**src/rtl/sum_sequencer.sv**
```systemverilog
// Keypad calculator control FSM: builds two BCD operands, launches the adder, picks the display value.
// Latency: one key per cycle, add_start one cycle after '='; no backpressure, keys not accepted by a state are dropped.
// Optional SUMSEQ_LEAD_BLANK_EN: leading zero nibbles of disp_bcd become 4'hF (blank).
module sum_sequencer #(
    parameter int DIGITS  = 3,
    parameter int TIMEOUT = 255
) (
    input  logic        clk,
    input  logic        rst,
    input  logic        key_valid,
    input  logic [3:0]  key_code,
    input  logic        add_done,
    input  logic [15:0] add_result,
    output logic [15:0] num1,
    output logic [15:0] num2,
    output logic        add_start,
    output logic [15:0] disp_bcd,
    output logic        busy,
    output logic        err
);
    localparam int CW = $clog2(DIGITS + 1);
    localparam int TW = $clog2(TIMEOUT + 1);
    localparam logic [CW-1:0] DMAX = CW'(DIGITS);
    localparam logic [TW-1:0] TMAX = TW'(TIMEOUT);

    typedef enum logic [1:0] {S_A, S_B, S_ADD, S_SHOW} state_t;

    state_t         state;
    logic [15:0]    result;
    logic [CW-1:0]  count;
    logic [TW-1:0]  tcnt;
    logic           is_digit, is_plus, is_eq, is_clr;
    logic [15:0]    raw_disp;

    assign is_digit = key_valid && (key_code <= 4'h9);
    assign is_plus  = key_valid && (key_code == 4'hA);
    assign is_eq    = key_valid && (key_code == 4'hB);
    assign is_clr   = key_valid && (key_code == 4'hC);

    always_ff @(posedge clk) begin
        if (rst) begin
            state     <= S_A;
            num1      <= 16'h0;
            num2      <= 16'h0;
            result    <= 16'h0;
            count     <= '0;
            tcnt      <= '0;
            add_start <= 1'b0;
            err       <= 1'b0;
        end else begin
            add_start <= 1'b0;
            if (is_clr) begin
                // Leaving S_ADD here also orphans any add_done still in flight.
                state  <= S_A;
                num1   <= 16'h0;
                num2   <= 16'h0;
                result <= 16'h0;
                count  <= '0;
                err    <= 1'b0;
            end else begin
                case (state)
                    S_A: begin
                        if (is_digit && count < DMAX) begin
                            num1  <= {num1[11:0], key_code};
                            count <= count + CW'(1);
                        end else if (is_plus) begin
                            state <= S_B;
                            count <= '0;
                        end
                    end
                    S_B: begin
                        if (is_digit && count < DMAX) begin
                            num2  <= {num2[11:0], key_code};
                            count <= count + CW'(1);
                        end else if (is_eq) begin
                            state     <= S_ADD;
                            add_start <= 1'b1;
                            tcnt      <= '0;
                        end
                    end
                    S_ADD: begin
                        if (add_done) begin
                            result <= add_result;
                            err    <= 1'b0;
                            state  <= S_SHOW;
                        end else if (tcnt == TMAX) begin
                            result <= 16'hEEEE;
                            err    <= 1'b1;
                            state  <= S_SHOW;
                        end else begin
                            tcnt <= tcnt + TW'(1);
                        end
                    end
                    S_SHOW: begin
                        if (is_digit) begin
                            num1  <= {12'h0, key_code};
                            num2  <= 16'h0;
                            count <= CW'(1);
                            err   <= 1'b0;
                            state <= S_A;
                        end else if (is_plus && !err && result[15:12] == 4'h0) begin
                            // Chain only when the sum still fits as an operand slot.
                            num1  <= result;
                            num2  <= 16'h0;
                            count <= '0;
                            state <= S_B;
                        end
                    end
                    default: state <= S_A;
                endcase
            end
        end
    end

    assign busy = (state == S_ADD);

    always_comb begin
        raw_disp = num1;
        case (state)
            S_A:     raw_disp = num1;
            S_B:     raw_disp = num2;
            S_ADD:   raw_disp = num2;
            S_SHOW:  raw_disp = result;
            default: raw_disp = num1;
        endcase
    end

`ifdef SUMSEQ_LEAD_BLANK_EN
    always_comb begin
        logic lead;
        disp_bcd = raw_disp;
        lead     = (raw_disp != 16'hEEEE);
        for (int i = 3; i >= 1; i--) begin
            if (lead && raw_disp[i*4 +: 4] == 4'h0)
                disp_bcd[i*4 +: 4] = 4'hF;
            else
                lead = 1'b0;
        end
    end
`else
    assign disp_bcd = raw_disp;
`endif

endmodule

```
**config.mk**
```make
export PLATFORM = ihp-sg13g2
export DESIGN_NAME = sum_sequencer
export DESIGN_NICKNAME = d
export VERILOG_FILES = /design/src/rtl/sum_sequencer.sv
export SDC_FILE = /design/constraint.sdc
export NUM_CORES = 1
export LEC_CHECK = 0
export BUFFER_PORTS_ARGS = -buffer_cell sg13g2_buf_1
export CAP_MARGIN = 10
export CORE_ASPECT_RATIO = 1.2
export CORE_MARGIN = 24
export CORE_UTILIZATION = 40
export DETAILED_ROUTE_END_ITERATION = 8
export PLACE_DENSITY_LB_ADDON = 0.15
export SYNTH_ARGS = -nofsm -noshare
export SYNTH_HDL_FRONTEND = slang
export SYNTH_SLANG_ARGS = --single-unit
```
**constraint.sdc**
```tcl
create_clock -name clk -period 3.6 [get_ports clk]
set_clock_uncertainty 0.15 [all_clocks]
set_input_delay 0.72 -clock clk [delete_from_list [all_inputs] [get_ports clk]]
set_output_delay 0.72 -clock clk [all_outputs]
set_load 0.05 [all_outputs]
```
==> flow_metrics.py, run 1 <==
metrics = {
    "setup_path": {
        "reg2reg_slack_ns": 1.64,
        "worstPathMaxFanout": 8,
        "rr_worst_depth": 8,
        "required_ns": 2.73,
        "end_kind": "output pin",
        "regToRegEndpoint": "result[6]",
        "timing.rr.start": "state[0]",
        "crit_type": "flip-flop to output pin",
        "crit_arrival_ns": 1.68,
        "critPathLaunchType": "flip-flop",
    },
    "synthesis": {
        "synthTopCellsByArea": "dfrbpq_1, a21oi_1, mux2_1",
        "netlist-cell-type-count": 32,
        "syn_inst": 468,
        "synthTopCellsByCount": "a21oi_1, dfrbpq_1, o21ai_1, nor2_1, a22oi_1",
        "yosysMostFrequentCell": "a21oi_1",
        "netlist_area_mm2": 0.00711,
        "yosysWarnings": 1,
        "synth-seq-area-share_pct": 42.7,
        "avgSynthCellArea_um2": 15.2,
        "yosys.area.top_type": "dfrbpq_1",
        "synth_ff_type": "dfrbpq_1",
        "netlist.area_leader.share_pct": 42.7,
        "ys_ff_latch": 62,
    },
    "placement": {
        "dp_cells": 602,
        "gp_congestion": 0.545,
        "port_buffers": 74,
        "post-place-ws_ns": 1.12,
        "hpwl_um": 13600,
        "placed_cell_area_mm2": 0.00787,
    },
    "power": {
        "finalPower_mw": 2.63,
        "powerDensity_mw_per_mm2": 304,
        "power_leakage_nw": 556,
        "vdd_drop_max_uv": 4300,
    },
    "timing": {
        "slew_headroom_pct": 87.2,
        "drv_fanout": 1,
        "worst_pin_slew_ns": 0.321,
        "rsz0062_at_grt": "no",
        "maxSlewViolCount": 0,
        "fmax_mhz": 392,
        "hold_ws_ns": 0.153,
        "finalHoldViolations": 0,
        "period_minus_slack_ns": 2.55,
        "setup_ws_ns": 1.05,
        "finalCritPeriodShare_pct": 70.9,
        "setup_tns_ns": 0,
        "setup_viol": 0,
    },
    "routing": {
        "wl_per_cell_um": 27.6,
        "vias": 3682,
        "drtPass1Iterations": 4,
        "remaining_drc_errors": 0,
        "via_per_inst": 5.93,
        "routed_wl_um": 17100,
        "ant_nets": 0,
        "drt_iter0_markers": 264,
    },
    "outcome": {
        "violations": "max-fanout violations",
        "status": "complete, but fails checks",
    },
    "clock_network": {
        "cts_resized": 0,
        "h-tree-depth": 4,
        "cts_setup_buffers": 0,
        "root_buffer": "buf_8",
        "insertion_delay_ns": 0.29,
        "cts_tree": "built",
        "cts_buffers": 17,
        "cts_hold_buf": 0,
        "clock-sinks": 62,
        "cts.path.max_buffers": 2,
        "clk_pin_slew_worst_paths_ns": 0.03,
    },
    "floorplanning": {
        "dieArea_mm2": 0.0329,
        "num_io_pins": 75,
        "row_count": 37,
        "dieWidth_um": 170,
        "chipHeight_um": 194,
        "core_area_mm2": 0.0170,
        "tapCellCount": 0,
        "initial_core_util_pct": 41.9,
    },
    "global_routing": {
        "antenna_found_initial": 0,
        "track_usage_pct": 7.28,
        "grt_pass1_wl_um": 26300,
        "grt_overflow": 0,
        "grt_max_degree": 17,
        "grt_pass1_vias": 3683,
    },
    "min_path": {
        "holdPathEnd": "result[1]",
        "worstHoldPathType": "flip-flop to flip-flop",
        "whs_path_depth": 2,
        "worstHoldStart": "result[1]",
    },
    "cells_and_area": {
        "drive_gt1_share_pct": 3.54,
        "fillerInstances": 1040,
        "utilization_pct": 50.8,
        "instances_no_fill": 621,
        "finalInstanceArea_mm2": 0.00863,
        "num_antenna_cells": 0,
        "final_nets": 645,
        "syn2layout_area_growth_pct": 21.3,
    },
    "flow_run": {
        "max_cap_viol_count": 0,
    },
}
==> sequential cells by signal, summed over array words and instances, names as in the netlist <==
| register | cells |
|---|---|
| count | 2 |
| err | 1 |
| num1 | 16 |
| tcnt | 8 |
| num2 | 16 |
| result | 16 |
| state | 2 |
| add_start | 1 |
==> worst max-delay path, stage by stage (launching register included) <==
cell and delay [ns]:
dfrbpq_1 0.24, buf_1 0.19, nand2_1 0.29, inv_1 0.19, a22oi_1 0.17, o21ai_1 0.07
buf_1 0.23
==> layout make-up <==
type	count	area [um2]	area share, %
Multi-Input combinational cell	335	3380	39.2
Sequential cell	62	3040	35.2
Timing Repair Buffer	119	864	10.0
Clock buffer	17	749	8.69
Tie cell	62	450	5.22
Inverter	24	132	1.54
Clock inverter	2	10.9	0.126
==> where the power goes <==
part / internal, mW / total [mW] / switching, mW
Sequential: 1.01 / 1.04 / 0.0296
Clock: 0.665 / 0.924 / 0.258
Combinational: 0.193 / 0.659 / 0.466
==> worst max path at each step <==
stage | startpoint | to | depth (start not counted)
after CTS | state[0] | disp_bcd[14] | 7
after global routing | state[0] | disp_bcd[14] | 7
after detailed placement | key_code[1] | num2[9] | 9
final | state[0] | disp_bcd[1] | 6
after floorplan | state[0] | disp_bcd[0] | 7
after global placement | key_code[1] | num2[12] | 9
==> metal layers <==
| metal | global-route usage (%) | wire length (um) | up-vias |
|---|---|---|---|
| Metal1 | - | - | 1927 |
| Metal2 | 19.1 | 9080 | 1667 |
| Metal3 | 11.0 | 7490 | 84 |
| Metal4 | 0.0277 | 554 | 4 |
| Metal5 | 0 | 14 | - |
==> cells in the final DEF, fill, tap and decap left out <==
master,n
a21o_1,3
a21oi_1,75
a21oi_2,2
a221oi_1,5
a22oi_1,32
and2_1,23
and3_1,2
and4_1,4
buf_1,119
buf_16,16
buf_8,1
dfrbpq_1,62
inv_1,25
inv_2,1
mux2_1,29
nand2_1,22
nand2b_1,25
nand3_1,10
nand3b_1,3
nand4_1,2
nor2_1,37
nor2_2,2
nor2b_1,3
nor3_1,1
nor4_1,2
o21ai_1,45
or2_1,2
or3_1,2
or4_1,4
tiehi,62
==> cells by family (layout without fill, tap and decap cells) <==
logic type / after synthesis / count (layout) / share of synthesized area, %
compound gates: 162 / 162 / 22.2
simple gates: 144 / 144 / 18.0
buf+inv: 70 / 162 / 9.62
flops: 62 / 62 / 42.7
mux: 29 / 29 / 7.40
other cells: 1 / 62 / 0.102
Power figures use the tool's default switching activity.
==> run 2: changes to the inputs <==
clock period = 2.2 ns   (was 3.6 ns; I/O delays follow)
==> run 2 against run 1 <==
Net effect: the flow still finishes with violations (max-fanout violations); global-route usage is essentially flat; via count grew 1.6%; setup slack lost 0.91 ns; clock-buffer cell count is the same; non-clock buffer count grew 11; critical path depth is the same; hold slack gained 0.010 ns; wire length grew 1.6%; clock power grew 62%; design area grew 1.7%; utilization grew 0.85 points; sequential cell count is the same; largest cell class unchanged.
==> flow_metrics.py, run 2 (synthesis results as in run 1) <==
metrics = {
    "floorplanning": {
        "dieArea_mm2": 0.0329,
        "num_io_pins": 75,
        "chipHeight_um": 194,
        "core_area_mm2": 0.0170,
        "dieWidth_um": 170,
        "initial_core_util_pct": 41.9,
        "row_count": 37,
        "tapCellCount": 0,
    },
    "clock_network": {
        "cts_hold_buf": 0,
        "cts_tree": "built",
        "clk_pin_slew_worst_paths_ns": 0.03,
        "cts_setup_buffers": 0,
        "clock-sinks": 62,
        "cts_buffers": 17,
        "cts.path.max_buffers": 2,
        "h-tree-depth": 4,
        "root_buffer": "buf_8",
        "cts_resized": 0,
        "insertion_delay_ns": 0.29,
    },
    "setup_path": {
        "worstPathMaxFanout": 8,
        "slowest_delay_ns": 0.23,
        "critPathTopFamily": "buffers and inverters",
        "crit_path_frequent_cell": "buf_1",
        "end_kind": "output pin",
        "crit_buf_inv": 4,
        "crit_arrival_ns": 1.47,
        "critPathLaunchType": "flip-flop",
        "slowest_stage": "dfrbpq_1",
        "crit_type": "flip-flop to output pin",
        "required_ns": 1.61,
        "crit_chain": "buf_1 -> buf_1 -> buf_1 -> nor2_1 -> a21oi_1 -> buf_1",
    },
    "outcome": {
        "status": "complete, but fails checks",
        "violations": "max-fanout violations",
    },
    "cells_and_area": {
        "multi_input_area_mm2": 0.00338,
        "num_antenna_cells": 0,
        "final_cell_mix": "buf_1, a21oi_1, dfrbpq_1, tiehi, o21ai_1",
        "mostFrequentLayoutCell": "buf_1",
        "ff_latch_area_mm2": 0.00304,
        "final_nets": 656,
        "fillerInstances": 1029,
        "syn2layout_area_growth_pct": 23.3,
        "reg_top3": "num1: 16 flops, num2: 16 flops, result: 16 flops",
        "drive_gt1_share_pct": 4.91,
    },
    "min_path": {
        "worstHoldPathType": "flip-flop to flip-flop",
    },
    "routing": {
        "drt_iter0_markers": 209,
        "drtPass1Iterations": 4,
        "vias": 3741,
        "wl_per_cell_um": 27.6,
        "routed_wl_um": 17400,
        "remaining_drc_errors": 0,
        "via_per_inst": 5.92,
        "ant_nets": 0,
    },
    "global_routing": {
        "grt_pass1_wl_um": 26500,
        "grt_pass1_vias": 3803,
        "grt_max_degree": 17,
        "track_usage_pct": 7.32,
        "grt_overflow": 0,
        "antenna_found_initial": 0,
    },
    "timing": {
        "setup_tns_ns": 0,
        "worst_pin_slew_ns": 0.294,
        "maxSlewViolCount": 0,
        "fmax_mhz": 486,
        "period_minus_slack_ns": 2.06,
        "rsz0062_at_grt": "no",
        "drv_fanout": 1,
        "finalCritPeriodShare_pct": 93.6,
        "setup_viol": 0,
        "finalHoldViolations": 0,
        "slew_headroom_pct": 88.3,
    },
    "placement": {
        "gp_congestion": 0.543,
        "hpwl_um": 14200,
        "port_buffers": 74,
    },
    "flow_run": {
        "max_cap_viol_count": 0,
    },
    "power": {
        "vdd_drop_max_uv": 5470,
        "finalPower_mw": 4.32,
        "power_leakage_nw": 553,
        "powerDensity_mw_per_mm2": 492,
    },
}
run 2: cell count changes in the layout (fill, tap and decap cells not counted), sizes merged:
cell and delta:
buf +11
run 2: routing by layer:
metal	wire length, um	vias up	track usage, %
Metal5	0	-	0
Metal4	638	0	0
Metal3	7640	77	11.3
Metal2	9130	1718	18.9
Metal1	-	1946	-
run 2: layout make-up:
class	instances	share of cell area, %
tie cells	62	5.13
inverters	24	1.51
repair buffers	130	11.5
flip-flops and latches	62	34.6
multi-input cells	335	38.6
clock inverters	2	0.124
clock buffers	17	8.54
run 2: stage by stage:
| step | util, % | worst slack, ns | area (um2) | hold WS [ns] | instances |
|---|---|---|---|---|---|
| global route | 51.6 | 0.0158 | 8770 | 0.159 | 632 |
| global placement | 47.2 | 0.378 | 8010 | 0.152 | 613 |
| detailed placement | 47.2 | 0.320 | 8010 | 0.155 | 613 |
| CTS | 51.6 | 0.149 | 8770 | 0.154 | 632 |
| floorplan | - | 0.442 | 7550 | 0.126 | 529 |
| finish | 51.6 | 0.141 | 8770 | 0.163 | 632 |
run 2: worst paths after layout:
check	slack (ns)	endpoint	from	cells after the start
hold reg to reg	0.16	count[1]	count[1]	2
setup / recovery	0.14	disp_bcd[10]	state[1]	6
setup reg to reg	0.55	tcnt[4]	state[0]	8
hold / removal	0.16	count[1]	count[1]	2
run 2: power by group:
group	internal (mW)	switching, mW
combinational	0.343	0.755
clock	1.09	0.413
sequential	1.66	0.0598
total	3.09	1.23
run 2: worst register-to-register path: stages, from the launching register on:
cell and delay, ns:
dfrbpq_1 0.25, buf_1 0.15, buf_1 0.13, nand3b_1 0.11, o21ai_1 0.14, a21o_1 0.15, buf_1 0.17, nand3_1 0.11
a221oi_1 0.14
==> run 3: changes to the inputs <==
CORE_ASPECT_RATIO = 0.5   (was 1.2)
==> run 3 against run 2 <==
Net effect: the flow still finishes with violations (max-fanout violations); non-clock buffer count down 1; hold slack worse by 0.0037 ns; cell count down 0.16%; power down 0.66%; sequential share of layout area up 0.17 points; wire length down 5.3%; sequential cell count unchanged; setup slack better by 0.058 ns; first-iteration DRC count down 8.6%; utilization down 0.50 points; largest cell class unchanged; largest power group unchanged.
==> flow_metrics.py, run 3 (synthesis results as in run 1) <==
metrics = {
    "outcome": {
        "violations": "max-fanout violations",
        "status": "complete, but fails checks",
    },
    "cells_and_area": {
        "instances_no_fill": 631,
        "reg_top3": "num1: 16 flops, num2: 16 flops, result: 16 flops",
        "syn2layout_area_growth_pct": 22.8,
        "mostFrequentLayoutCell": "buf_1",
        "fillerInstances": 1014,
        "num_antenna_cells": 0,
        "final_cell_mix": "buf_1, a21oi_1, dfrbpq_1, tiehi, o21ai_1",
        "drive_gt1_share_pct": 4.44,
        "final_nets": 655,
    },
    "power": {
        "powerDensity_mw_per_mm2": 491,
        "finalPower_mw": 4.29,
        "vdd_drop_max_uv": 3700,
        "power_leakage_nw": 562,
    },
    "setup_path": {
        "crit_arrival_ns": 1.41,
        "reg2reg_slack_ns": 0.52,
        "timing.rr.start": "state[0]",
        "worstPathMaxFanout": 8,
        "regToRegEndpoint": "tcnt[6]",
        "rr_worst_depth": 8,
        "crit_type": "flip-flop to output pin",
        "end_kind": "output pin",
        "critPathLaunchType": "flip-flop",
        "required_ns": 1.61,
    },
    "routing": {
        "via_per_inst": 5.78,
        "vias": 3650,
        "drtPass1Iterations": 4,
        "wl_per_cell_um": 26.1,
        "remaining_drc_errors": 0,
        "ant_nets": 0,
        "routed_wl_um": 16500,
        "drt_iter0_markers": 191,
    },
    "timing": {
        "finalHoldViolations": 0,
        "maxSlewViolCount": 0,
        "setup_viol": 0,
        "fmax_mhz": 500,
        "rsz0062_at_grt": "no",
        "finalCritPeriodShare_pct": 90.9,
        "period_minus_slack_ns": 2.00,
        "worst_pin_slew_ns": 0.463,
        "slew_headroom_pct": 81.5,
        "hold_ws_ns": 0.159,
        "setup_tns_ns": 0,
        "drv_fanout": 1,
    },
    "clock_network": {
        "clock-sinks": 62,
        "cts_setup_buffers": 0,
        "clk_pin_slew_worst_paths_ns": 0.03,
        "cts_hold_buf": 0,
        "insertion_delay_ns": 0.30,
        "cts.path.max_buffers": 2,
        "h-tree-depth": 4,
        "cts_buffers": 17,
        "cts_tree": "built",
        "root_buffer": "buf_8",
        "cts_resized": 0,
    },
    "floorplanning": {
        "initial_core_util_pct": 41.7,
        "tapCellCount": 0,
        "core_area_mm2": 0.0171,
        "num_io_pins": 75,
        "dieWidth_um": 237,
        "chipHeight_um": 142,
        "dieArea_mm2": 0.0337,
        "row_count": 24,
    },
    "global_routing": {
        "grt_overflow": 0,
        "track_usage_pct": 6.71,
        "grt_pass1_vias": 3773,
        "antenna_found_initial": 0,
        "grt_pass1_wl_um": 25400,
        "grt_max_degree": 17,
    },
    "placement": {
        "gp_congestion": 0.494,
        "dp_cells": 612,
        "port_buffers": 74,
        "hpwl_um": 13200,
    },
    "flow_run": {
        "max_cap_viol_count": 0,
    },
    "min_path": {
        "worstHoldStart": "count[1]",
        "whs_path_depth": 2,
        "holdPathEnd": "count[1]",
        "worstHoldPathType": "flip-flop to flip-flop",
    },
}
run 3: how the worst max path moves through the flow:
stage,endpoint,slack [ns],start
final,disp_bcd[12],0.20,state[0]
after detailed placement,result[13],0.16,key_code[3]
after global placement,result[9],0.16,key_code[3]
after CTS,disp_bcd[12],0.17,state[0]
after floorplan,disp_bcd[0],0.44,state[0]
after global routing,disp_bcd[14],0.08,state[0]
run 3: final cells by class:
type	instances	area (um2)	share of cell area [%]
clock buffer	17	749	8.58
clock inverter	2	10.9	0.125
inverter	24	132	1.52
multi-input combinational	335	3380	38.7
sequential	62	3040	34.8
tie	62	450	5.15
timing repair buffer	129	967	11.1
run 3: layer usage:
layer	GRT usage [%]	vias to the layer above	wire length [um]
Metal1	-	1950	-
Metal2	15.5	1657	8350
Metal3	11.8	41	7970
Metal4	0	2	168
Metal5	0	-	3
run 3: through the flow:
step / cell area, um2 / utilization, % / setup slack, ns
after CTS: 8730 / 51.1 / 0.165
after detailed placement: 7970 / 46.7 / 0.162
final: 8730 / 51.1 / 0.200
after floorplan: 7550 / - / 0.442
after global routing: 8730 / 51.1 / 0.0771
after global placement: 7970 / 46.7 / 0.164
run 3: critical path, stage by stage, from the launching register on:
cell and delay [ns]:
dfrbpq_1 0.27, buf_2 0.17, buf_1 0.19, mux2_1 0.20, nor2_1 0.05, a21oi_1 0.04, buf_1 0.20
run 3: power by group:
group,switching [mW],internal [mW],total (mW)
clock network,0.418,1.09,1.51
logic,0.739,0.326,1.07
registers,0.0595,1.66,1.72
